`config.mk`:
```
export PLATFORM = asap7
export DESIGN_NAME = ysyx_22050078_pipe_ex_ls
export DESIGN_NICKNAME = d
export VERILOG_FILES = /design/src/rtl/ysyx_22050078_pipe_ex_ls.sv
export SDC_FILE = /design/constraint.sdc
export NUM_CORES = 1
export LEC_CHECK = 0
export BUFFER_PORTS_ARGS = -buffer_cell BUFx2_ASAP7_75t_R
export CORE_UTILIZATION = 58
export CORNER = WC
export CTS_CLUSTER_DIAMETER = 40
export DETAILED_ROUTE_END_ITERATION = 12
export PLACE_DENSITY = 0.83
export SLEW_MARGIN = 20
export SYNTH_ARGS = -nofsm -noshare
export SYNTH_HDL_FRONTEND = slang
export SYNTH_SLANG_ARGS = --single-unit
```
`constraint.sdc`:
```
# times in ps, capacitances in fF
create_clock -name i_clk -period 5750 [get_ports i_clk]
set_clock_uncertainty 15 [all_clocks]
set_input_delay 1437.5 -clock i_clk [delete_from_list [all_inputs] [get_ports i_clk]]
set_output_delay 1437.5 -clock i_clk [all_outputs]
set_load 1 [all_outputs]
```
`src/rtl/ysyx_22050078_pipe_ex_ls.sv`:
```
// EX -> LS pipeline register with a two-entry skid buffer.
// Keeps o_exu_ready registered and counts LS back-pressure cycles.
module ysyx_22050078_pipe_ex_ls #(
    parameter int CPU_WIDTH = 64,
    parameter int REG_ADDRW = 5
) (
    input  logic                 i_clk,
    input  logic                 i_rst,
    input  logic                 i_flush,
    input  logic                 i_exu_valid,
    output logic                 o_exu_ready,
    input  logic [CPU_WIDTH-1:0] i_exu_result,
    input  logic [CPU_WIDTH-1:0] i_exu_rs2_data,
    input  logic [REG_ADDRW-1:0] i_exu_rd_addr,
    input  logic                 i_exu_rdwen,
    input  logic                 i_exu_lden,
    input  logic                 i_exu_sten,
    input  logic [2:0]           i_exu_func3,
    input  logic [CPU_WIDTH-1:0] i_exu_pc,
    input  logic [CPU_WIDTH-1:0] s_exu_diffpc,
    output logic                 o_lsu_valid,
    input  logic                 i_lsu_ready,
    output logic [CPU_WIDTH-1:0] o_lsu_result,
    output logic [CPU_WIDTH-1:0] o_lsu_rs2_data,
    output logic [REG_ADDRW-1:0] o_lsu_rd_addr,
    output logic                 o_lsu_rdwen,
    output logic                 o_lsu_lden,
    output logic                 o_lsu_sten,
    output logic [2:0]           o_lsu_func3,
    output logic [CPU_WIDTH-1:0] o_lsu_pc,
    output logic [CPU_WIDTH-1:0] s_lsu_diffpc,
    output logic [31:0]          o_stall_cnt
);

    typedef struct packed {
        logic [CPU_WIDTH-1:0] result;
        logic [CPU_WIDTH-1:0] rs2_data;
        logic [REG_ADDRW-1:0] rd_addr;
        logic                 rdwen;
        logic                 lden;
        logic                 sten;
        logic [2:0]           func3;
        logic [CPU_WIDTH-1:0] pc;
        logic [CPU_WIDTH-1:0] diffpc;
    } pl_t;

    typedef enum logic [1:0] {
        EMPTY = 2'd0,
        ONE   = 2'd1,
        FULL  = 2'd2
    } state_t;

    state_t      state_q, state_d;
    pl_t         main_q, main_d;
    pl_t         skid_q, skid_d;
    logic        main_vld_q, main_vld_d;
    logic        skid_vld_q, skid_vld_d;
    logic        ready_q, ready_d;
    logic [31:0] stall_cnt_q, stall_cnt_d;

    pl_t  in_pl;
    logic in_fire;
    logic out_fire;

    assign in_pl = '{
        result:   i_exu_result,
        rs2_data: i_exu_rs2_data,
        rd_addr:  i_exu_rd_addr,
        rdwen:    i_exu_rdwen,
        lden:     i_exu_lden,
        sten:     i_exu_sten,
        func3:    i_exu_func3,
        pc:       i_exu_pc,
        diffpc:   s_exu_diffpc
    };

    assign in_fire  = i_exu_valid & ready_q;
    assign out_fire = main_vld_q & i_lsu_ready;

    always_comb begin
        state_d = state_q;
        main_d  = main_q;
        skid_d  = skid_q;
        if (i_flush) begin
            state_d = EMPTY;
        end else begin
            unique case (state_q)
                EMPTY: begin
                    if (in_fire) begin
                        main_d  = in_pl;
                        state_d = ONE;
                    end
                end
                ONE: begin
                    if (in_fire && out_fire) begin
                        main_d = in_pl;
                    end else if (in_fire) begin
                        skid_d  = in_pl;
                        state_d = FULL;
                    end else if (out_fire) begin
                        state_d = EMPTY;
                    end
                end
                FULL: begin
                    if (out_fire) begin
                        main_d  = skid_q;
                        state_d = ONE;
                    end
                end
                default: state_d = EMPTY;
            endcase
        end
        main_vld_d = (state_d != EMPTY);
        skid_vld_d = (state_d == FULL);
        ready_d    = (state_d != FULL);
    end

    // Saturating count of cycles the LSU holds a valid payload back
    always_comb begin
        stall_cnt_d = stall_cnt_q;
        if (main_vld_q && !i_lsu_ready && stall_cnt_q != 32'hFFFF_FFFF) begin
            stall_cnt_d = stall_cnt_q + 32'd1;
        end
    end

    always_ff @(posedge i_clk or posedge i_rst) begin
        if (i_rst) begin
            state_q     <= EMPTY;
            main_q      <= '0;
            skid_q      <= '0;
            main_vld_q  <= 1'b0;
            skid_vld_q  <= 1'b0;
            ready_q     <= 1'b1;
            stall_cnt_q <= '0;
        end else begin
            state_q     <= state_d;
            main_q      <= main_d;
            skid_q      <= skid_d;
            main_vld_q  <= main_vld_d;
            skid_vld_q  <= skid_vld_d;
            ready_q     <= ready_d;
            stall_cnt_q <= stall_cnt_d;
        end
    end

    logic unused_skid_vld;
    assign unused_skid_vld = skid_vld_q;

    assign o_exu_ready    = ready_q;
    assign o_lsu_valid    = main_vld_q;
    assign o_lsu_result   = main_q.result;
    assign o_lsu_rs2_data = main_q.rs2_data;
    assign o_lsu_rd_addr  = main_q.rd_addr;
    assign o_lsu_rdwen    = main_q.rdwen & main_vld_q;
    assign o_lsu_lden     = main_q.lden & main_vld_q;
    assign o_lsu_sten     = main_q.sten & main_vld_q;
    assign o_lsu_func3    = main_q.func3;
    assign o_lsu_pc       = main_q.pc;
    // Bubbles carry diffpc = 1 so difftest can skip them
    assign s_lsu_diffpc   = main_vld_q ? main_q.diffpc : CPU_WIDTH'(1);
    assign o_stall_cnt    = stall_cnt_q;

endmodule

```
==> key figures, run 1 <==
Status
  • Status: completed

Hold path
  • Hold path depth: 1
  • Min-Delay Startpoint: o_stall_cnt[19]$_DFFE_PP0P_
  • Worst Hold Endpoint: o_stall_cnt[19]$_DFFE_PP0P_
  • Min-Delay Path Class: reg2reg

Worst setup path
  • Worst path required time: 5849 ps
  • Reg2reg start: o_lsu_valid$_DFF_PP0_
  • Flop2flop setup slack: 4742 ps
  • Critical Path End Type: flop
  • Worst Reg2Reg Path Length in Cells: 10
  • Worst R2R End: o_lsu_pc[26]$_DFFE_PP0P_
  • Worst path arrival time: 2255 ps
  • CP Class: in2reg
  • Critical Path Source Type: input port
  • Worst Path Max Fanout: 55

Finish
  • Fin cells: 4100
  • Area grow syn2layout: 14.41%
  • Layout cell share with drive strength beyond 1: 39.41%
  • Utilization after layout: 67.04%
  • N_diodes: 0
  • # nets final: 4095

Route
  • Antenna Nets Post-Route: 0
  • DRT Wirelength: 9340 um
  • Drt pass-1 iters: 4
  • WL M3: 4360 um
  • DRC Markers: 0
  • Vias/cell: 7.186
  • Via count: 29460
  • Number of DRC markers in iteration 0: 716
  • M4 WL: 1296 um
  • Drt wl/cell: 2.278 um
  • M2 Routed Length: 3098 um

Clocking
  • Worst-path clk slew: 22 ps
  • # Post-CTS Setup Buffers: 0
  • CTS tree: done
  • Post_cts resized: 0
  • Cts hold-fix bufs: 0
  • Cts bufs inserted: 34
  • Buffers from clock root to sink, at most: 3
  • Clock latency at the later pin of the worst-skew pair: 133 ps
  • H-tree Lvls: 2
  • Clock sinks: 570
  • CTS root buffer: BUFx8

Timing
  • Final Max Tran Viols: 0
  • Hold Fails Final Rpt: 0
  • Unrepaired setup endpoints after global routing: false
  • Maximum clock rate: 463.8 MHz
  • Worst hold slack: 75.91 ps
  • Slew @ Worst Pin: 257.7 ps
  • Slew margin rel.: 19.46%
  • Final min period: 2156 ps
  • Setup-failing EPs final: 0
  • Setup TNS: 0 ps
  • Period Utilization, post-route: 37.50%

Die
  • Die Width: 29.52 um
  • Ports: 573
  • Rows: 101
  • Die height: 29.52 um
  • Core area: 749.5 um2
  • Initial Utilization: 58.59%
  • Die area: 871.3 um2

Synth
  • Syn Area/Cell: 0.1455 um2
  • Top cells by count, synth: OA21x2, DFFASRHQNx1, NAND2x1, BUFx2, AOI21x1
  • Warnings, synthesis: 1
  • Post-synth top area cell: DFFASRHQNx1
  • Area share of the largest cell type after synthesis: 49.20%
  • Post-synthesis register bit count: 570
  • Seq/Total Area, Yosys: 49.20%
  • Most used DFF post-synth: DFFASRHQNx1
  • Syn Inst Count: 3019
  • Most common cell in the netlist: OA21x2
  • FFs w/ async S/R, synth: 100.0%
  • Largest cells by area after synthesis: DFFASRHQNx1, OA21x2, NAND2x1
  • Distinct cells, synth: 33
  • Cell area after synthesis: 439.2 um2

Global routing
  • Gr ovfl total: 0
  • Gr usage total: 12.58%
  • Largest net degree at the start of global routing: 105
  • Vias in the first global route: 26250
  • First-pass GRT wire length: 14400 um

Place
  • RD Place Congestion: 0.5678
  • Hpwl dp: 6354 um
  • PortBufs: 572
  • Dpl cells: 4028

Power and ir drop
  • Tot Pwr: 0.4061 mW
  • P_leak: 4597 nW
  • PwrDens: 808.1 nW/um2
  • Worst vdd ir: 0.6709 mV

Run
  • Maxcap violations: 0
worst max-delay path by stage:
stage                start                       end  slack [ps]  depth (start not counted)
2_1_floorplan        i_rst     o_exu_ready$_DFF_PP1_         850                          1
3_3_place_gp       i_flush    skid_q[23]$_DFFE_PP0P_        3491                          6
3_5_place_dp       i_flush    skid_q[24]$_DFFE_PP0P_        3485                          6
4_1_cts            i_flush    skid_q[24]$_DFFE_PP0P_        3611                          6
5_1_grt        i_lsu_ready  o_lsu_pc[22]$_DFFE_PP0P_        3596                         10
6_report       i_exu_valid  o_lsu_pc[26]$_DFFE_PP0P_        3594                         10
where the power goes:
| part | total (mW) | internal [mW] | leakage, nW | switching [mW] |
|---|---|---|---|---|
| combinational | 0.150 | 0.0825 | 2760 | 0.0651 |
| clock | 0.0708 | 0.0385 | 295 | 0.0320 |
| sequential | 0.185 | 0.155 | 1540 | 0.0287 |
| total | 0.406 | 0.276 | 4600 | 0.126 |
registers in the layout (all words and copies together), names as in the netlist:
| name | count |
|---|---|
| main_q | 67 |
| o_exu_ready | 1 |
| o_lsu_func3 | 3 |
| o_lsu_pc | 64 |
| o_lsu_rd_addr | 5 |
| o_lsu_result | 64 |
| o_lsu_rs2_data | 64 |
| o_lsu_valid | 1 |
| o_stall_cnt | 32 |
| skid_q | 267 |
| state_q | 2 |
cell usage in the layout (no fill, tap or decap), types with 7 or more instances in the layout:
master	n
INVx1	245
XNOR2x2	10
NAND2x1	535
BUFx5	18
BUFx2	580
BUFx16f	42
BUFx6f	9
BUFx8	15
TIEHIx1	570
AND5x1	8
AOI21x1	268
OA21x2	801
AND3x1	12
XNOR2x1	21
OR3x1	7
DFFASRHQNx1	570
AND4x2	9
NOR2x1	73
OR4x1	9
logic make-up (layout without fill, tap and decap cells):
group | after synthesis | count (layout) | synth area share (%)
flip-flops | 570 | 570 | 49.20
buffers and inverters | 668 | 927 | 10.04
AND/OR/NAND/NOR | 674 | 674 | 13.66
XOR/XNOR | 31 | 31 | 1.202
AO/OA/AOI/OAI | 1075 | 1075 | 25.89
other | 1 | 570 | 0.009959
per-stage QoR:
step,area [um2],worst slack [ps]
floorplan,464.1,850.2
global placement,484.3,3491
detailed placement,484.3,3485
CTS,498.4,3611
global route,502.5,3596
finish,502.5,3594
worst max-delay path, stage by stage:
cell and delay [ps]:
BUFx2 26, AND3x1 44, AOI22x1 30, NOR2x2 101, BUFx5 157, BUFx5 151
BUFx5 100, BUFx16f 48, BUFx16f 47, AOI21x1 22
per-layer routing:
layer / global-route usage, % / share of wire, % / vias up
M7: 0 / 0 / -
M6: 0 / 0 / 0
M5: 4.511 / 6.3 / 2
M4: 4.352 / 14 / 424
M3: 23.80 / 47 / 2240
M2: 30.05 / 33 / 16210
M1: - / - / 10590
layout make-up:
| cell class | count | area [um2] |
|---|---|---|
| repair buffers | 619 | 49.95 |
| inverters | 248 | 10.95 |
| flip-flops and latches | 570 | 216.1 |
| tie cells | 570 | 24.93 |
| fillers | 3746 | 247.1 |
| clock inverters | 6 | 0.5395 |
| multi-input cells | 1780 | 179.1 |
| well taps | 253 | 7.377 |
| clock buffers | 54 | 13.56 |
Power figures use the tool's default switching activity.
==> run 2: changes to the inputs <==
Clock period 5750 ps to 2260 ps, I/O delays scaled along.
==> run 2 against run 1 <==
  * Combinational power grew to 2.5 times the previous value
  * Via count is 0.14% lower
  * Largest power group unchanged
  * Global-route usage is 0.059 points lower
  * Critical endpoint is now s_lsu_diffpc[56]
  * Core utilization hardly changed
  * Design area hardly changed
  * Sequential share of layout area hardly changed
  * First-iteration DRC count is 6.6% lower
  * Critical path type is now reg2out
  * Flip-flop and latch count stayed put
  * Hold slack worse by 1.1 ps
  * Clock power is 140% higher
==> key figures, run 2 (same netlist as run 1, synthesis figures left out) <==
Timing
  • Final Max Tran Viols: 0
  • Slew margin rel.: 17.30%
  • Maximum clock rate: 851.7 MHz
  • Unrepaired setup endpoints after global routing: false
  • Hold Fails Final Rpt: 0
  • Period Utilization, post-route: 51.95%
  • Final min period: 1174 ps
  • Setup-failing EPs final: 0
  • Setup TNS: 0 ps
  • Slew @ Worst Pin: 264.6 ps
  • Final worst setup slack: 1086 ps

Finish
  • Utilization after layout: 67.02%
  • Most frequent cells in the layout: OA21x2, BUFx2, DFFASRHQNx1, TIEHIx1, NAND2x1
  • FILL cells: 3713
  • Register bank with the most flops: skid_q
  • # nets final: 4102
  • Biggest regs: skid_q: 267 flops, main_q: 67 flops
  • N_diodes: 0
  • Max reg flops: 267
  • Layout cell share with drive strength beyond 1: 39.52%
  • Area grow syn2layout: 14.38%
  • Commonest non-fill, non-tap cell in the layout: OA21x2

Place
  • PortBufs: 572
  • RD Place Congestion: 0.5710
  • Hpwl dp: 6475 um
  • Pre-CTS WS: 976.8 ps

Route
  • WL M3: 4369 um
  • Via count: 29420
  • DRT Wirelength: 9327 um
  • M4 WL: 1257 um
  • Max layer used: M5
  • Antenna Nets Post-Route: 0
  • DRC Markers: 0
  • Drt pass-1 iters: 4
  • Drt wl/cell: 2.271 um
  • Number of DRC markers in iteration 0: 669
  • M2 Routed Length: 3075 um
  • Vias/cell: 7.164

Die
  • Core area: 749.5 um2
  • Die height: 29.52 um
  • Rows: 101
  • Die Width: 29.52 um
  • Ports: 573
  • Initial Utilization: 58.59%
  • Die area: 871.3 um2

Clocking
  • H-tree Lvls: 1
  • # Post-CTS Setup Buffers: 0
  • CTS tree: done
  • Cts bufs inserted: 31
  • Cts hold-fix bufs: 0
  • Clock latency at the later pin of the worst-skew pair: 152 ps
  • Worst-path clk slew: 26 ps
  • Post_cts resized: 0
  • CTS root buffer: BUFx8
  • Clock sinks: 570
  • Buffers from clock root to sink, at most: 3

Worst setup path
  • CP Class: reg2out
  • Worst path arrival time: 594 ps
  • Critical Path End Type: output pin
  • Worst Path Max Fanout: 52
  • Worst path required time: 1680 ps
  • Critical Path Source Type: flop

Power and ir drop
  • P_leak: 4589 nW
  • Tot Pwr: 1.015 mW
  • PwrDens: 2020 nW/um2
  • Worst vdd ir: 1.664 mV

Global routing
  • Gr usage total: 12.52%
  • First-pass GRT wire length: 14320 um
  • Gr ovfl total: 0
  • Vias in the first global route: 26260
  • Largest net degree at the start of global routing: 95

Hold path
  • Min-Delay Path Class: reg2reg

Run
  • Maxcap violations: 0

Status
  • Status: completed
run 2: power breakdown:
part           internal [mW]  total (mW)  switching [mW]
clock                 0.0865       0.168          0.0817
sequential             0.393       0.467          0.0724
combinational          0.210       0.379           0.166
total                  0.690        1.01           0.320
run 2: final cells by class:
type,count,area (um2),share of cell area (%)
multi-input cells,1780,179.1,35.65
clock inverters,14,1.283,0.2554
repair buffers,629,51.06,10.16
inverters,248,11.05,2.200
tie cells,570,24.93,4.963
well taps,253,7.377,1.469
flip-flops and latches,570,216.1,43.01
clock buffers,43,11.47,2.284
run 2: per-layer routing:
layer	vias to the layer above	GRT usage, %
M5	0	4.890
M7	-	0
M6	0	0
M3	2117	23.96
M2	16280	29.45
M1	10610	-
M4	411	4.045
run 2: path summary, 6_finish.rpt:
kind / from / end / slack, ps / cells after the start
min in group asynchronous: i_rst / skid_q[140]$_DFFE_PP0P_ / 412 / 2
worst min register to register: o_stall_cnt[1]$_DFFE_PP0P_ / o_stall_cnt[1]$_DFFE_PP0P_ / 75 / 1
worst max-delay path: o_lsu_valid$_DFF_PP0_ / s_lsu_diffpc[56] / 1086 / 4
worst min-delay path: o_stall_cnt[1]$_DFFE_PP0P_ / o_stall_cnt[1]$_DFFE_PP0P_ / 75 / 1
max in group asynchronous: i_rst / main_q[18]$_DFFE_PP0P_ / 1307 / 5
worst max register to register: o_lsu_valid$_DFF_PP0_ / o_lsu_rs2_data[18]$_DFFE_PP0P_ / 1330 / 9
run 2: stage by stage:
stage          std cells  hold slack [ps]  cell area, um2
3_5_place_dp        4034            76.49           484.7
2_1_floorplan       3588            71.32           464.1
4_1_cts             4091            76.29           497.5
3_3_place_gp        4034            74.91           484.7
5_1_grt             4107            78.67           502.4
6_report            4107            74.82           502.4
run 2: worst max-delay path, stage by stage (launching register included):
cell         delay [ps]
DFFASRHQNx1          81
BUFx2                91
BUFx5               134
NOR2x1               61
BUFx2                45
==> run 3: changes to the inputs <==
Settings changed: ABC_AREA from default to 1, CORE_UTILIZATION 58 to 52, PLACE_DENSITY 0.83 to 0.79.
Clock period 2260 ps to 1000 ps, I/O delays scaled along.
==> run 3 against run 2 <==
  * Cell count rose by 3.2%
  * Largest power group unchanged
  * Core utilization down 6.4 points
  * Wire length shrank 2.1%
  * Clock power is 140% higher
  * Synthesized cell count up 2.6%
==> key figures, run 3 <==
Die
  • Ports: 573
  • Die height: 30.89 um
  • Rows: 106
  • Initial Utilization: 52.57%
  • Die area: 953.9 um2
  • Core area: 825.3 um2
  • Die Width: 30.89 um

Synth
  • Syn Area/Cell: 0.1401 um2
  • Post-synth top area cell: DFFASRHQNx1
  • Warnings, synthesis: 1
  • FFs w/ async S/R, synth: 100.0%
  • Most common cell in the netlist: DFFASRHQNx1
  • Seq/Total Area, Yosys: 49.80%
  • Top cells by count, synth: DFFASRHQNx1, NAND2x1, NOR2x1, OA21x2, BUFx2
  • Area share of the largest cell type after synthesis: 49.80%
  • Largest cells by area after synthesis: DFFASRHQNx1, OA21x2, NAND2x1
  • Most used DFF post-synth: DFFASRHQNx1
  • Syn Inst Count: 3097
  • Post-synthesis register bit count: 570
  • Distinct cells, synth: 28
  • Cell area after synthesis: 433.9 um2

Place
  • Hpwl dp: 6635 um
  • RD Place Congestion: 0.5736
  • PortBufs: 572

Global routing
  • M3 Use GR: 21.43%
  • M4 Use GR: 4.316%
  • Gr ovfl total: 0
  • Largest net degree at the start of global routing: 100
  • GR Util M2: 26.50%
  • Gr usage total: 11.22%
  • Global route hottest layer: M2
  • First-pass GRT wire length: 14020 um
  • Vias in the first global route: 25770

Power and ir drop
  • Worst vdd ir: 1.454 mV
  • Psw: 0.6497 mW
  • P_leak: 4606 nW
  • Tot Pwr: 2.140 mW
  • Sequential power share: 46.8%
  • PwrDens: 4274 nW/um2
  • Sw frac: 30.36%
  • Clock share of power: 19.0%
  • Gate power share: 34.2%
  • Int Pwr: 1.485 mW

Worst setup path
  • Worst Path Max Fanout: 33
  • Worst path required time: 735 ps
  • Worst path arrival time: 516 ps
  • Flop2flop setup slack: 363 ps
  • Critical Path End Type: output pin
  • CP Class: reg2out
  • Critical Path Source Type: flop

Clocking
  • # Post-CTS Setup Buffers: 0
  • CTS tree: done
  • Worst-path clk slew: 23 ps
  • Clock sinks: 570
  • CTS root buffer: BUFx8
  • H-tree Lvls: 2
  • Cts bufs inserted: 34
  • Post_cts resized: 0
  • Buffers from clock root to sink, at most: 3
  • Cts hold-fix bufs: 0
  • Clock latency at the later pin of the worst-skew pair: 131 ps

Finish
  • Most frequent cells in the layout: BUFx2, DFFASRHQNx1, TIEHIx1, NAND2x1, NOR2x1
  • Area grow syn2layout: 15.37%
  • Commonest non-fill, non-tap cell in the layout: BUFx2
  • Layout cell share with drive strength beyond 1: 29.62%
  • N_diodes: 0
  • Biggest regs: skid_q: 267 flops, main_q: 67 flops
  • # nets final: 4221
  • Register bank with the most flops: skid_q
  • Max reg flops: 267
  • FILL cells: 4265

Route
  • Via count: 29220
  • Antenna Nets Post-Route: 0
  • Vias/cell: 6.893
  • Drt wl/cell: 2.153 um
  • DRT Wirelength: 9128 um
  • Number of DRC markers in iteration 0: 811
  • DRC Markers: 0
  • Drt pass-1 iters: 4

Timing
  • Hold Fails Final Rpt: 0
  • Setup TNS: 0 ps
  • Final Max Tran Viols: 0
  • Setup-failing EPs final: 0
  • Period Utilization, post-route: 78.08%
  • Slew margin rel.: 19.12%
  • Slew @ Worst Pin: 258.8 ps
  • Unrepaired setup endpoints after global routing: false
  • Final min period: 780.8 ps
  • Maximum clock rate: 1281 MHz

Hold path
  • Min-Delay Path Class: reg2reg

Status
  • Status: completed

Run
  • Maxcap violations: 0
==> run 3: cell types whose count changed after synthesis, moves of 21 or more <==
cell and change:
OAI21x1 +88, OA21x2 -373, NOR2x1 +357, BUFx2 -43
NAND2x1 -53, OR3x1 +65, AO21x1 +308, XNOR2x1 -21
AOI21x1 -256
==> run 3: metal layers <==
layer | routed length (um) | vias up
M7 | 0 | -
M6 | 0 | 2
M5 | 462 | 6
M4 | 1308 | 392
M3 | 4239 | 2050
M2 | 3116 | 16040
M1 | - | 10730
==> run 3: metrics by stage <==
step / setup slack [ps] / hold WS (ps) / util, % / std cells / instance area (um2)
3_3_place_gp: 241.9 / 68.18 / 58.58 / 4169 / 483.4
4_1_cts: 239.7 / 68.48 / 60.29 / 4229 / 497.5
2_1_floorplan: 36.64 / 65.57 / - / 3666 / 458.8
5_1_grt: 203.2 / 70.10 / 60.66 / 4239 / 500.6
3_5_place_dp: 240.0 / 68.44 / 58.58 / 4169 / 483.4
6_report: 219.2 / 67.38 / 60.66 / 4239 / 500.6
==> run 3: final timing paths <==
check | startpoint | depth (start not counted) | end
hold reg to reg | main_q[131]$_DFFE_PP0P_ | 1 | main_q[131]$_DFFE_PP0P_
setup reg to reg | state_q[1]$_DFF_PP0_ | 7 | o_lsu_rs2_data[1]$_DFFE_PP0P_
min in group asynchronous | i_rst | 2 | o_lsu_rs2_data[14]$_DFFE_PP0P_
setup / recovery | o_lsu_valid$_DFF_PP0_ | 5 | s_lsu_diffpc[52]
max in group asynchronous | i_rst | 3 | o_exu_ready$_DFF_PP1_
hold / removal | main_q[131]$_DFFE_PP0P_ | 1 | main_q[131]$_DFFE_PP0P_
==> run 3: power groups by stage <==
stage          clock, mW  combinational, mW  sequential, mW
5_1_grt            0.426              0.770            1.01
6_report           0.406              0.733            1.00
4_1_cts            0.409              0.728            1.00
3_5_place_dp           0              0.725            1.01
3_3_place_gp           0              0.716            1.01
2_1_floorplan          0              0.629           0.998
==> run 3: cell type report <==
cell class / count / area [um2] / share of cell area, %
inverter: 253 / 11.58 / 2.313
clock inverter: 6 / 0.4957 / 0.09903
sequential: 570 / 216.1 / 43.16
clock buffer: 54 / 13.62 / 2.720
tap: 266 / 7.757 / 1.549
multi-input combinational: 1877 / 175.7 / 35.10
tie: 570 / 24.93 / 4.980
timing repair buffer: 643 / 50.45 / 10.08
==> run 3: logic make-up (layout without fill, tap and decap cells) <==
group                  count (synthesis)  in the layout  share of synthesized area, %
AO/OA/AOI/OAI                        840            840                         19.06
AND/OR/NAND/NOR                     1020           1020                         20.78
flip-flops                           570            570                         49.80
XOR/XNOR                              17             17                        0.6284
other                                  1            570                       0.01008
buffers and inverters                649            956                         9.725
==> run 3: worst max-delay path, cell delays in order (launching register included) <==
cell	delay [ps]
DFFASRHQNx1	115
BUFx6f	49
BUFx16f	39
BUFx24	66
NOR2x1	34
BUFx2	35
